`src/rtl/strip_placer_if.sv`:
```
// Request, response and strip-RAM signals of strip_placer, bundled as one port.
// The master side is the placement controller; the slave side is the request source plus RAM.
interface strip_placer_if #(
    parameter int ADDR_WIDTH = 4,
    parameter int DATA_WIDTH = 8
);
    logic                  req_valid;
    logic                  req_ready;
    logic [1:0]            req_width;
    logic [DATA_WIDTH-1:0] req_height;

    logic                  resp_valid;
    logic                  resp_ready;
    logic                  resp_fail;
    logic [ADDR_WIDTH-1:0] resp_strip;
    logic [DATA_WIDTH-1:0] resp_base;

    logic                  ram_read_en;
    logic                  ram_write_en;
    logic [ADDR_WIDTH-1:0] ram_addr_read1;
    logic [ADDR_WIDTH-1:0] ram_addr_read2;
    logic [ADDR_WIDTH-1:0] ram_addr_read3;
    logic [ADDR_WIDTH-1:0] ram_addr_write;
    logic [DATA_WIDTH-1:0] ram_data_in;
    logic [DATA_WIDTH-1:0] ram_data_out1;
    logic [DATA_WIDTH-1:0] ram_data_out2;
    logic [DATA_WIDTH-1:0] ram_data_out3;

    modport master (
        input  req_valid, req_width, req_height, resp_ready,
        input  ram_data_out1, ram_data_out2, ram_data_out3,
        output req_ready, resp_valid, resp_fail, resp_strip, resp_base,
        output ram_read_en, ram_write_en, ram_addr_read1, ram_addr_read2, ram_addr_read3,
        output ram_addr_write, ram_data_in
    );

    modport slave (
        output req_valid, req_width, req_height, resp_ready,
        output ram_data_out1, ram_data_out2, ram_data_out3,
        input  req_ready, resp_valid, resp_fail, resp_strip, resp_base,
        input  ram_read_en, ram_write_en, ram_addr_read1, ram_addr_read2, ram_addr_read3,
        input  ram_addr_write, ram_data_in
    );
endinterface

```
`src/rtl/strip_placer.sv`:
```
// Places one program of W adjacent strips and height H at the window with the lowest resulting
// top, scanning the strip-height RAM one window per cycle and writing the new top back.
module strip_placer #(
    parameter int ADDR_WIDTH   = 4,
    parameter int DATA_WIDTH   = 8,
    parameter int NUM_STRIPS   = 13,
    parameter int HEIGHT_LIMIT = 128
) (
    input logic            clk,
    input logic            rst,
    strip_placer_if.master bus
);
    typedef enum logic [2:0] {IDLE, SCAN, DRAIN, WRITE, RESP} state_e;

    localparam logic [ADDR_WIDTH-1:0] STRIPS_P1 = ADDR_WIDTH'(NUM_STRIPS + 1);
    localparam logic [DATA_WIDTH:0]   LIMIT     = (DATA_WIDTH + 1)'(HEIGHT_LIMIT);

    state_e                state_q, state_d;
    logic                  armed_q;
    logic [1:0]            w_q, w_d;
    logic [DATA_WIDTH-1:0] h_q, h_d;
    logic [ADDR_WIDTH-1:0] s_q, s_d;
    logic [1:0]            k_q, k_d;
    logic [ADDR_WIDTH-1:0] best_s_q, best_s_d;
    logic [DATA_WIDTH:0]   best_top_q, best_top_d;
    logic [DATA_WIDTH-1:0] best_base_q, best_base_d;
    logic                  resp_fail_q, resp_fail_d;
    logic [ADDR_WIDTH-1:0] resp_strip_q, resp_strip_d;
    logic [DATA_WIDTH-1:0] resp_base_q, resp_base_d;

    logic [ADDR_WIDTH-1:0] last_s;
    logic [DATA_WIDTH-1:0] win_max;
    logic [DATA_WIDTH:0]   win_top;
    logic                  eval_en;
    logic                  take;

    // Read data arriving this cycle belongs to window s-1; DRAIN sees the final window.
    assign last_s  = STRIPS_P1 - ADDR_WIDTH'(w_q);
    assign eval_en = ((state_q == SCAN) && (s_q != ADDR_WIDTH'(1))) || (state_q == DRAIN);
    assign win_top = {1'b0, win_max} + {1'b0, h_q};
    assign take    = eval_en && (win_top < best_top_q);

    always_comb begin
        win_max = bus.ram_data_out1;
        if (bus.ram_data_out2 > win_max) win_max = bus.ram_data_out2;
        if (bus.ram_data_out3 > win_max) win_max = bus.ram_data_out3;
    end

    // NOTE: reset is sampled on the clock edge only; all state updates use non-blocking assignments.
    always_ff @(posedge clk) begin
        if (!rst) begin
            state_q      <= IDLE;
            armed_q      <= 1'b0;
            w_q          <= '0;
            h_q          <= '0;
            s_q          <= '0;
            k_q          <= '0;
            best_s_q     <= '0;
            best_top_q   <= '1;
            best_base_q  <= '0;
            resp_fail_q  <= 1'b0;
            resp_strip_q <= '0;
            resp_base_q  <= '0;
        end else begin
            state_q      <= state_d;
            armed_q      <= 1'b1;
            w_q          <= w_d;
            h_q          <= h_d;
            s_q          <= s_d;
            k_q          <= k_d;
            best_s_q     <= best_s_d;
            best_top_q   <= best_top_d;
            best_base_q  <= best_base_d;
            resp_fail_q  <= resp_fail_d;
            resp_strip_q <= resp_strip_d;
            resp_base_q  <= resp_base_d;
        end
    end

    // NOTE: every signal written below gets a default first, so no latches are inferred.
    always_comb begin
        state_d      = state_q;
        w_d          = w_q;
        h_d          = h_q;
        s_d          = s_q;
        k_d          = k_q;
        best_s_d     = best_s_q;
        best_top_d   = best_top_q;
        best_base_d  = best_base_q;
        resp_fail_d  = resp_fail_q;
        resp_strip_d = resp_strip_q;
        resp_base_d  = resp_base_q;

        bus.req_ready      = 1'b0;
        bus.resp_valid     = 1'b0;
        bus.resp_fail      = resp_fail_q;
        bus.resp_strip     = resp_strip_q;
        bus.resp_base      = resp_base_q;
        bus.ram_read_en    = 1'b0;
        bus.ram_write_en   = 1'b0;
        bus.ram_addr_read1 = '0;
        bus.ram_addr_read2 = '0;
        bus.ram_addr_read3 = '0;
        bus.ram_addr_write = '0;
        bus.ram_data_in    = '0;

        if (take) begin
            best_s_d    = s_q - ADDR_WIDTH'(1);
            best_top_d  = win_top;
            best_base_d = win_max;
        end

        unique case (state_q)
            IDLE: begin
                bus.req_ready = armed_q;
                if (armed_q && bus.req_valid) begin
                    w_d         = bus.req_width;
                    h_d         = bus.req_height;
                    s_d         = ADDR_WIDTH'(1);
                    k_d         = '0;
                    best_s_d    = '0;
                    best_top_d  = '1;
                    best_base_d = '0;
                    if (bus.req_width == 2'd0) begin
                        resp_fail_d  = 1'b1;
                        resp_strip_d = '0;
                        resp_base_d  = '0;
                        state_d      = RESP;
                    end else begin
                        state_d = SCAN;
                    end
                end
            end
            SCAN: begin
                // Unused read ports repeat a covered strip so they never raise the maximum.
                bus.ram_read_en    = 1'b1;
                bus.ram_addr_read1 = s_q;
                bus.ram_addr_read2 = s_q + ADDR_WIDTH'(w_q >= 2'd2);
                bus.ram_addr_read3 = s_q + ((w_q == 2'd3) ? ADDR_WIDTH'(2) : ADDR_WIDTH'(0));
                s_d                = s_q + ADDR_WIDTH'(1);
                if (s_q == last_s) state_d = DRAIN;
            end
            DRAIN: begin
                if (best_top_d > LIMIT) begin
                    resp_fail_d  = 1'b1;
                    resp_strip_d = '0;
                    resp_base_d  = '0;
                    state_d      = RESP;
                end else begin
                    resp_fail_d  = 1'b0;
                    resp_strip_d = best_s_d;
                    resp_base_d  = best_base_d;
                    k_d          = '0;
                    state_d      = WRITE;
                end
            end
            WRITE: begin
                bus.ram_write_en   = 1'b1;
                bus.ram_addr_write = best_s_q + ADDR_WIDTH'(k_q);
                bus.ram_data_in    = best_top_q[DATA_WIDTH-1:0];
                k_d                = k_q + 2'd1;
                if (k_q == w_q - 2'd1) state_d = RESP;
            end
            RESP: begin
                bus.resp_valid = 1'b1;
                if (bus.resp_ready) state_d = IDLE;
            end
            default: state_d = IDLE;
        endcase
    end
endmodule

```
`src/flat_wrapper.sv`:
```
// flat-port wrapper written by rule: the top's interface ports become plain ports
module strip_placer_flat 
#(
    parameter int ADDR_WIDTH   = 4,
    parameter int DATA_WIDTH   = 8,
    parameter int NUM_STRIPS   = 13,
    parameter int HEIGHT_LIMIT = 128
)
  (clk, rst, bus_req_valid, bus_req_width, bus_req_height, bus_resp_ready, bus_ram_data_out1, bus_ram_data_out2, bus_ram_data_out3, bus_req_ready, bus_resp_valid, bus_resp_fail, bus_resp_strip, bus_resp_base, bus_ram_read_en, bus_ram_write_en, bus_ram_addr_read1, bus_ram_addr_read2, bus_ram_addr_read3, bus_ram_addr_write, bus_ram_data_in);
  strip_placer_if #(.ADDR_WIDTH(ADDR_WIDTH), .DATA_WIDTH(DATA_WIDTH)) bus_i ();
  input logic clk;
  input logic rst;
  input wire logic [$bits(bus_i.req_valid)-1:0] bus_req_valid;
  input wire logic [$bits(bus_i.req_width)-1:0] bus_req_width;
  input wire logic [$bits(bus_i.req_height)-1:0] bus_req_height;
  input wire logic [$bits(bus_i.resp_ready)-1:0] bus_resp_ready;
  input wire logic [$bits(bus_i.ram_data_out1)-1:0] bus_ram_data_out1;
  input wire logic [$bits(bus_i.ram_data_out2)-1:0] bus_ram_data_out2;
  input wire logic [$bits(bus_i.ram_data_out3)-1:0] bus_ram_data_out3;
  output wire logic [$bits(bus_i.req_ready)-1:0] bus_req_ready;
  output wire logic [$bits(bus_i.resp_valid)-1:0] bus_resp_valid;
  output wire logic [$bits(bus_i.resp_fail)-1:0] bus_resp_fail;
  output wire logic [$bits(bus_i.resp_strip)-1:0] bus_resp_strip;
  output wire logic [$bits(bus_i.resp_base)-1:0] bus_resp_base;
  output wire logic [$bits(bus_i.ram_read_en)-1:0] bus_ram_read_en;
  output wire logic [$bits(bus_i.ram_write_en)-1:0] bus_ram_write_en;
  output wire logic [$bits(bus_i.ram_addr_read1)-1:0] bus_ram_addr_read1;
  output wire logic [$bits(bus_i.ram_addr_read2)-1:0] bus_ram_addr_read2;
  output wire logic [$bits(bus_i.ram_addr_read3)-1:0] bus_ram_addr_read3;
  output wire logic [$bits(bus_i.ram_addr_write)-1:0] bus_ram_addr_write;
  output wire logic [$bits(bus_i.ram_data_in)-1:0] bus_ram_data_in;
  assign bus_i.req_valid = bus_req_valid;
  assign bus_i.req_width = bus_req_width;
  assign bus_i.req_height = bus_req_height;
  assign bus_i.resp_ready = bus_resp_ready;
  assign bus_i.ram_data_out1 = bus_ram_data_out1;
  assign bus_i.ram_data_out2 = bus_ram_data_out2;
  assign bus_i.ram_data_out3 = bus_ram_data_out3;
  assign bus_req_ready = bus_i.req_ready;
  assign bus_resp_valid = bus_i.resp_valid;
  assign bus_resp_fail = bus_i.resp_fail;
  assign bus_resp_strip = bus_i.resp_strip;
  assign bus_resp_base = bus_i.resp_base;
  assign bus_ram_read_en = bus_i.ram_read_en;
  assign bus_ram_write_en = bus_i.ram_write_en;
  assign bus_ram_addr_read1 = bus_i.ram_addr_read1;
  assign bus_ram_addr_read2 = bus_i.ram_addr_read2;
  assign bus_ram_addr_read3 = bus_i.ram_addr_read3;
  assign bus_ram_addr_write = bus_i.ram_addr_write;
  assign bus_ram_data_in = bus_i.ram_data_in;
  strip_placer #(.ADDR_WIDTH(ADDR_WIDTH), .DATA_WIDTH(DATA_WIDTH), .NUM_STRIPS(NUM_STRIPS), .HEIGHT_LIMIT(HEIGHT_LIMIT)) u_core (.clk(clk), .rst(rst), .bus(bus_i));
endmodule
```
`config.mk`:
```
export PLATFORM = ihp-sg13g2
export DESIGN_NAME = strip_placer_flat
export DESIGN_NICKNAME = d
export VERILOG_FILES = /design/src/rtl/strip_placer_if.sv /design/src/rtl/strip_placer.sv /design/src/flat_wrapper.sv
export SDC_FILE = /design/constraint.sdc
export NUM_CORES = 1
export LEC_CHECK = 0
export ABC_CLOCK_PERIOD_IN_PS = 5200
export BUFFER_PORTS_ARGS = -buffer_cell sg13g2_buf_2
export CAP_MARGIN = 5
export CORE_MARGIN = 24
export CORE_UTILIZATION = 35
export CTS_CLUSTER_DIAMETER = 150
export CTS_CLUSTER_SIZE = 5
export DETAILED_ROUTE_END_ITERATION = 6
export PLACE_DENSITY_LB_ADDON = 0.12
export SKIP_LAST_GASP = 1
export SLEW_MARGIN = 0
export SYNTH_ARGS = -nofsm -noshare
export SYNTH_HDL_FRONTEND = slang
export SYNTH_SLANG_ARGS = --single-unit
```
`constraint.sdc`:
```
create_clock -name clk -period 5.2 [get_ports clk]
set_input_delay 1.04 -clock clk [delete_from_list [all_inputs] [get_ports clk]]
set_output_delay 1.04 -clock clk [all_outputs]
set_load 0.02 [all_outputs]
```
==> impl_metrics.tcl, run 1 <==
set metrics [dict create \
    outcome "complete, no violations" \
    dr.pass1.iters 4 \
    cp-start-kind "input pin" \
    ys_seq_area_frac 0.293 \
    metal4_length_um 626 \
    crit_slowest_cell "nand3b_1" \
    detailed_place.area_um2 9880 \
    die_x_um 209 \
    fillers 1663 \
    synth_area_leaders "dfrbpq_1 29%, mux2_1 6.4%, nor2_1 5.7%" \
    top_layer_used "Metal4" \
    layout-drive-gt1-share 0.126 \
    cts_setup_buffers 0 \
    hold_depth 2 \
    leakage_nw 946 \
    grtUsageTotal 0.0637 \
    crit_start "bus_ram_data_out1[0]" \
    max_slew_margin 0.851 \
    crit_arrival_ns 4.83 \
    cp-end-kind "flop" \
    root_buffer "buf_8" \
    report.final.slew_viol_count 0 \
    diodes 0 \
    final_common_cell "buf_2" \
    die_area_um2 43500 \
    hold_violations 0 \
    syn2layout_area_growth_pct 12.4 \
    fin_area_um2 10100 \
    netlist_instances 694 \
    fanout_violations 0 \
    hold_path.class "flop to flop" \
    ir_drop_mv 1.65 \
    crit_type "input pin to flop" \
    grt_pass1_vias 5117 \
    wl_metal2_mm 11.0 \
    synth_top_area_cell "dfrbpq_1" \
    clock_sinks 54 \
    r2r_cells 18 \
    fp.coreArea_um2 24800 \
    grt_pass1_wl_mm 32.4 \
    clock_path_buffers 2 \
    vias 4936 \
    syn_area_um2 9020 \
    gr-total-overflow 0 \
    drv_cap 0 \
    cts_buffers 9 \
    finalCritPeriodShare 0.918 \
    yosysWarnings 1 \
    vias_per_cell 5.98 \
    yosys.area.top_type_share 0.293 \
    slowest_delay_ns 0.25 \
    rr_endpoint "u_core.bus.resp_strip[0]" \
    skew_ns 0.00561 \
    die_h_um 209 \
    r2r_start "u_core.h_q[2]" \
    rsz0062_at_grt "no" \
    drtIter0Drc 264 \
    rrSetupSlack_ns 2.31 \
    clock_latency_ns 0.18 \
    route.detailed.wl_per_inst_um 24.7 \
    fin_crit_ns 4.77 \
    clk_pin_slew_ns 0.03 \
    crit_top_cell "a221oi_1" \
    cts_tree "done" \
    rows 41 \
    fin_tns_setup_ns 0 \
    critPathMaxFanout 8 \
    worstMarginPinSlew_ns 0.373 \
    cts_resized 0 \
    cp.required_ns 5.26 \
    num-nets-final 864 \
    max_freq_mhz 210 \
    dp_hpwl_mm 16.9 \
    routabilityCongestion 0.511 \
    wl_metal3_mm 8.79 \
    ys.flop_type "dfrbpq_1" \
    total_power_mw 1.61 \
    drt_wl_total_mm 20.4 \
    setup_viol 0 \
    ys_types 35 \
    synth.avg_cell_area_um2 13.0 \
    nWellTaps 0 \
    pwr_density_cell_nw_per_um2 159 \
    pin_count 79 \
    start_util 0.363 \
    ant_nets 0 \
    crit_path_end "u_core.bus.resp_strip[0]" \
    holdBufCountCts 0 \
    grt_max_degree 9 \
    ctsHtreeMaxLevel 3 \
    drc_errors 0 \
    io_buffers 78 \
    antenna_found_initial 0 \
    mostFrequentLayoutCells "80 x buf_2, 71 x nor2_1, 66 x nand2_1" \
    ys_ff_latch 54 \
]
-- power by group --
part	internal, mW	switching (mW)
Clock	0.129	0.106
Combinational	0.268	0.385
Sequential	0.672	0.0484
Total	1.07	0.540
-- worst max-delay path: cells and delay by family --
family	cells	cell delay (ns)
compound gates	10	1.45
simple gates	8	1.25
xor+xnor	1	0.14
mux	1	0.16
buf+inv	5	0.78
-- cells by family (layout without fill, tap and decap cells) --
family	Yosys count	after routing	share of synthesized area
flip-flops	54	54	0.293
AND/OR/NAND/NOR	332	332	0.335
buffers and inverters	100	179	0.0879
AO/OA/AOI/OAI	127	127	0.141
other	1	54	0.000805
XOR/XNOR	48	48	0.0773
multiplexers	32	32	0.0644
-- layout make-up --
type	count	area, um2	area share
timing repair buffer	126	1070	0.106
clock buffer	9	212	0.0209
sequential	54	2650	0.261
clock inverter	2	10.9	0.00107
inverter	42	229	0.0226
multi-input combinational	539	5570	0.550
tie	54	392	0.0387
-- how the worst min path moves through the flow --
stage                                        start                        to
after CTS                 u_core.bus.resp_strip[1]  u_core.bus.resp_strip[1]
after global placement     u_core.bus.resp_base[3]   u_core.bus.resp_base[3]
after detailed placement  u_core.bus.resp_strip[1]  u_core.bus.resp_strip[1]
after global routing      u_core.bus.resp_strip[1]  u_core.bus.resp_strip[1]
final                     u_core.bus.resp_strip[1]  u_core.bus.resp_strip[1]
after floorplan                 u_core.best_s_q[2]        u_core.best_s_q[2]
-- sequential cells by signal, indices dropped and copies added, names as in the netlist, 2 cells and up --
signal / count
u_core.bus.resp_base: 8
u_core.state_q: 3
u_core.best_s_q: 4
u_core.best_top_q: 9
u_core.h_q: 8
u_core.k_q: 2
u_core.bus.resp_strip: 4
u_core.best_base_q: 8
u_core.s_q: 4
u_core.w_q: 2
-- per-layer routing --
metal,vias up,GRT usage
Metal1,2609,-
Metal3,109,0.100
Metal4,0,0.000410
Metal5,-,0
Metal2,2218,0.161
-- cells in the mapped netlist (2+ instances only) --
library cell and count:
or4_1 6, nand2b_1 21, or3_1 5, or2_1 19
and3_1 4, buf_1 39, buf_2 8, mux2_1 32
a21o_1 6, a21oi_2 3, buf_8 2, nor4_2 8
inv_1 42, nor2_1 71, dfrbpq_1 54, a22oi_1 12
nand3_1 25, nand3b_1 7, o21ai_1 47, nor4_1 11
nand4_1 7, a21oi_1 48, a221oi_1 11, nor3_1 32
xnor2_1 32, nand2_1 66, and4_1 5, buf_4 8
and2_1 32, xor2_1 16, nor2b_1 11
-- stage by stage --
stage          hold slack [ns]  setup WS (ns)   util  std cells
2_1_floorplan            0.320          0.905      -        747
3_3_place_gp             0.274          0.222  0.398        812
3_5_place_dp             0.279          0.187  0.398        812
4_1_cts                  0.289          0.390  0.407        823
5_1_grt                  0.308         0.0545  0.408        826
6_report                 0.286          0.427  0.408        826
Power figures use the tool's default switching activity.
==> run 2, diff against run 1 <==
Settings changed: ABC_AREA set to 1.
==> run 2 against run 1 <==
  * Worst setup slack better by 0.021 ns
  * Clock skew is 0.00069 ns lower
  * Utilization is 2.4 points higher
  * Die area is 15% lower
  * Critical path type unchanged
==> impl_metrics.tcl, run 2 <==
set metrics [dict create \
    outcome "complete, no violations" \
    crit_arrival_ns 4.79 \
    power_frac_comb 0.365 \
    yosysWarnings 1 \
    diodes 0 \
    hold_violations 0 \
    largest_reg_flops 9 \
    drt_wl_total_mm 15.7 \
    hold_path.class "flop to flop" \
    dp_slack_ns -0.139 \
    synth_compound_gate_area_share 0.138 \
    fillers 1359 \
    p_seq_frac 0.479 \
    dpl.cell_count 726 \
    fp.coreArea_um2 20200 \
    fin_crit_ns 4.75 \
    power.internal_mw 1.03 \
    cts_tree "done" \
    root_buffer "buf_8" \
    start_util 0.363 \
    r2r_cells 19 \
    dp_hpwl_mm 13.3 \
    syn_area_um2 7340 \
    holdPathEnd "u_core.bus.resp_base[1]" \
    grt_max_degree 9 \
    yosysMostFrequentCell "nand2_1" \
    multiInputGateArea_um2 4050 \
    crit_slowest_cell "o21ai_1" \
    power_frac_clock 0.155 \
    clk_pin_slew_ns 0.03 \
    synthMuxAreaShare 0 \
    die_area_um2 37200 \
    synth_simple_gate_area_frac 0.376 \
    routabilityCongestion 0.490 \
    worstMarginPinSlew_ns 0.503 \
    slowest_delay_ns 0.19 \
    fin_area_um2 8720 \
    synth_top_area_cell "dfrbpq_1" \
    ys.flop_type "dfrbpq_1" \
    top_register "u_core.best_top_q" \
    clock_latency_ns 0.18 \
    nWellTaps 0 \
    pin_count 79 \
    mostFrequentLayoutCells "114 x nand2_1, 79 x buf_2, 73 x nor2_1" \
    ant_nets 0 \
    route.detailed.wl_per_inst_um 20.9 \
    die_h_um 193 \
    vias_per_cell 5.11 \
    cts_buffers 9 \
    drtIter0Drc 163 \
    leakage_nw 738 \
    rr_endpoint "u_core.bus.resp_base[0]" \
    dr.pass1.iters 4 \
    cp.required_ns 5.24 \
    synth_comb_area_leader "simple AND/OR/NAND/NOR gates" \
    clock_path_buffers 2 \
    synth.avg_cell_area_um2 12.3 \
    hold_ws_ns 0.308 \
    gr-total-overflow 0 \
    ys_ff_latch 54 \
    die_x_um 193 \
    num-nets-final 789 \
    r2r_start "u_core.state_q[0]" \
    vias 3835 \
    ys_seq_area_frac 0.360 \
    synth_xor_area_frac 0.0356 \
    pwr_density_cell_nw_per_um2 172 \
    power.switching_mw 0.470 \
    grtUsageTotal 0.0579 \
    drv_cap 0 \
    clock_sinks 54 \
    antenna_found_initial 0 \
    skew_ns 0.00492 \
    rows 37 \
    yosys.area.top_type_share 0.360 \
    setup_viol 0 \
    max_freq_mhz 210 \
    swShare 0.313 \
    crit_type "input pin to flop" \
    finalCritPeriodShare 0.914 \
    synth_area_leaders "dfrbpq_1 36%, nand2_1 11%, nor2_1 7.3%" \
    layout-drive-gt1-share 0.217 \
    yosys-top-cells-count "116 x nand2_1, 74 x nor2_1, 69 x inv_1" \
    drc_errors 0 \
    ir_drop_mv 3.69 \
    max_slew_margin 0.800 \
    grt_pass1_wl_mm 24.6 \
    final_common_cell "nand2_1" \
    crit_top_cell "nand2_2" \
    cp-end-kind "flop" \
    min-delay-start "u_core.bus.resp_base[1]" \
    grt_pass1_vias 3923 \
    timing.final.ws_setup_ns 0.448 \
    finalNonFillerCells 751 \
    io_buffers 78 \
    detailed_place.area_um2 8360 \
    critPathMaxFanout 8 \
    cp-start-kind "input pin" \
    ys_types 31 \
    netlist_instances 598 \
    seq_area_um2 2650 \
    hold_depth 2 \
    fanout_violations 0 \
    rrSetupSlack_ns 2.69 \
    syn2layout_area_growth_pct 18.9 \
    report.final.slew_viol_count 0 \
    ctsHtreeMaxLevel 3 \
]
-- run 2: stage by stage --
stage                util  power (mW)  setup TNS, ns
floorplan               -        1.14              0
global placement    0.414        1.26              0
detailed placement  0.414        1.26         -0.981
CTS                 0.425        1.50              0
global route        0.432        1.61        -0.0537
finish              0.432        1.50              0
-- run 2: critical path: cells and delay by family --
kind            cells  cell delay [ns]
xor+xnor            1             0.14
simple gates       42             2.69
buf+inv             6             0.55
compound gates      3             0.36
-- run 2: logic make-up (layout without fill, tap and decap cells) --
logic type	count (synthesis)	count (layout)
compound gates	102	102
simple gates	325	325
buf+inv	98	198
other cells	1	54
flops	54	54
xor+xnor	18	18
-- run 2: layout make-up --
| cell class | count | area share |
|---|---|---|
| multi-input cells | 445 | 0.464 |
| flip-flops and latches | 54 | 0.303 |
| repair buffers | 113 | 0.115 |
| inverters | 74 | 0.0472 |
| tie cells | 54 | 0.0449 |
| clock buffers | 9 | 0.0243 |
| clock inverters | 2 | 0.00125 |
-- run 2: how the worst max path moves through the flow --
| stage | from | endpoint | depth (start not counted) |
|---|---|---|---|
| CTS | bus_ram_data_out1[2] | u_core.bus.resp_base[0] | 50 |
| finish | bus_ram_data_out1[2] | u_core.bus.resp_base[0] | 52 |
| global route | bus_ram_data_out2[4] | u_core.bus.resp_base[0] | 53 |
| global placement | bus_ram_data_out2[2] | u_core.bus.resp_base[1] | 49 |
| detailed placement | bus_ram_data_out1[2] | u_core.bus.resp_base[0] | 50 |
| floorplan | bus_ram_data_out2[6] | u_core.bus.resp_base[2] | 47 |
-- run 2: metal layers --
layer	vias to the layer above	routed length, um	global-route usage
Metal5	-	0	0
Metal4	0	295	0
Metal3	54	6490	0.0914
Metal2	1600	8910	0.146
Metal1	2181	-	-
-- run 2: power by group through the flow --
stage	Combinational [mW]	Sequential, mW	Clock, mW
3_3_place_gp	0.533	0.727	0
3_5_place_dp	0.536	0.727	0
4_1_cts	0.539	0.721	0.243
5_1_grt	0.623	0.730	0.259
6_report	0.549	0.720	0.233
2_1_floorplan	0.436	0.706	0
-- run 2: repair_timing --
item | CTS | global route
setup buffers | 0 | 14
endpoints found under the setup margin | 0 | 18
hold buffers | 0 | 0
resized for setup | 0 | 10
==> run 3, diff against run 2 <==
Settings changed: PLACE_DENSITY set to 0.52, PLACE_DENSITY_LB_ADDON 0.12 to not set.
==> run 3 against run 2 <==
  * Combinational power decreased by 0.7%
  * Wire length up 1.0%
  * Design area fell by 1.1%
  * Register-to-register slack lost 0.06 ns
  * Utilization decreased by 0.49 points
  * Sequential power hardly changed
  * Clock-buffer cell count unchanged
  * Critical path depth decreased by 2
  * Non-clock buffer count fell by 11
  * Sequential share of layout area increased by 0.35 points
  * Fmax grew 1.7%
  * Die area unchanged
  * Critical path type unchanged
  * Critical endpoint unchanged
  * Largest cell class unchanged
==> impl_metrics.tcl, run 3 (same netlist as run 2, synthesis figures left out) <==
set metrics [dict create \
    dpl.cell_count 727 \
    ir_drop_mv 3.73 \
    nWellTaps 0 \
    skew_ns 0.00340 \
    routabilityCongestion 0.495 \
    layout-drive-gt1-share 0.222 \
    leakage_nw 750 \
    worstMarginPinSlew_ns 0.479 \
    root_buffer "buf_8" \
    route.detailed.wl_per_inst_um 21.4 \
    ctsHtreeMaxLevel 3 \
    multiInputGateArea_um2 4050 \
    max_freq_mhz 214 \
    start_util 0.363 \
    clk_pin_slew_ns 0.03 \
    syn2layout_area_growth_pct 17.5 \
    pin_count 79 \
    die_h_um 193 \
    dp_slack_ns 0.151 \
    largest_reg_flops 9 \
    fin_area_um2 8620 \
    total_power_mw 1.50 \
    max_slew_margin 0.809 \
    fp.coreArea_um2 20200 \
    crit_arrival_ns 4.71 \
    crit_slowest_cell "o21ai_1" \
    fin_util 0.427 \
    drc_errors 0 \
    cp.required_ns 5.24 \
    die_x_um 193 \
    drv_cap 0 \
    vias 3893 \
    hold_ws_ns 0.308 \
    dr.pass1.iters 4 \
    fin_crit_ns 4.67 \
    clock_sinks 54 \
    report.final.slew_viol_count 0 \
    clock_latency_ns 0.17 \
    grtUsageTotal 0.0590 \
    seq_area_um2 2650 \
    setup_viol 0 \
    crit_type "input pin to flop" \
    rows 37 \
    diodes 0 \
    die_area_um2 37200 \
    antenna_found_initial 0 \
    grt_pass1_vias 4066 \
    cts_tree "done" \
    clock_path_buffers 2 \
    cp_num_buf_inv 7 \
    outcome "complete, no violations" \
    cp-start-kind "input pin" \
    grt_pass1_wl_mm 25.3 \
    cpLargestDelayFamily "simple AND/OR/NAND/NOR gates" \
    drt_wl_total_mm 15.9 \
    io_buffers 78 \
    cts_buffers 9 \
    finalNonFillerCells 740 \
    cp-end-kind "flop" \
    detailed_place.area_um2 8350 \
    gr-total-overflow 0 \
    hold_violations 0 \
    timing.final.ws_setup_ns 0.528 \
    vias_per_cell 5.26 \
    drtIter0Drc 157 \
    num-nets-final 778 \
    fin_tns_setup_ns 0 \
    fanout_violations 0 \
    fillers 1335 \
    crit_top_cell "nand2_2" \
    finalCritPeriodShare 0.898 \
    final_common_cell "nand2_1" \
    hold_path.class "flop to flop" \
    top_register "u_core.best_top_q" \
    pwr_density_cell_nw_per_um2 174 \
    grt_max_degree 9 \
    slowest_delay_ns 0.18 \
    mostFrequentLayoutCells "114 x nand2_1, 80 x buf_2, 72 x nor2_1" \
    ant_nets 0 \
    critPathMaxFanout 8 \
    dp_hpwl_mm 13.4 \
]
run 3: cell types whose count changed in the layout (fill, tap and decap cells not counted), sizes merged:
cell  delta
buf     -11
run 3: final timing paths:
check / start / end / slack, ns / depth (start not counted)
hold reg to reg: u_core.bus.resp_base[7] / u_core.bus.resp_base[7] / 0.31 / 2
hold / removal: u_core.bus.resp_base[7] / u_core.bus.resp_base[7] / 0.31 / 2
setup / recovery: bus_ram_data_out2[1] / u_core.bus.resp_base[0] / 0.53 / 50
setup reg to reg: u_core.state_q[0] / u_core.bus.resp_base[0] / 2.63 / 20
run 3: final cells by class:
cell class                 count  area share
timing repair buffer         102       0.104
inverter                      74      0.0478
multi-input combinational    445       0.470
clock inverter                 2     0.00126
sequential                    54       0.307
tie                           54      0.0454
clock buffer                   9      0.0246
run 3: worst min-delay path, stage by stage (launching register included):
cell	delay (ns)
dfrbpq_1	0.18
nand2_1	0.04
a21oi_1	0.05
run 3: power by group:
group	internal (mW)	switching, mW
combinational	0.217	0.328
clock	0.129	0.104
sequential	0.677	0.0442
total	1.02	0.476
run 3: per-layer routing:
| layer | part of all wire | wire length, um | global-route usage | up-vias |
|---|---|---|---|---|
| Metal1 | - | - | - | 2161 |
| Metal2 | 0.56 | 8930 | 0.149 | 1698 |
| Metal3 | 0.43 | 6750 | 0.0929 | 34 |
| Metal4 | 0.011 | 180 | 0 | 0 |
| Metal5 | 0 | 0 | 0 | - |
run 3: repair_timing:
item / in CTS / in global routing
endpoints found under the setup margin: 0 / 18
hold buffers: 0 / 0
setup buffers: 0 / 2
resized for setup: 0 / 11
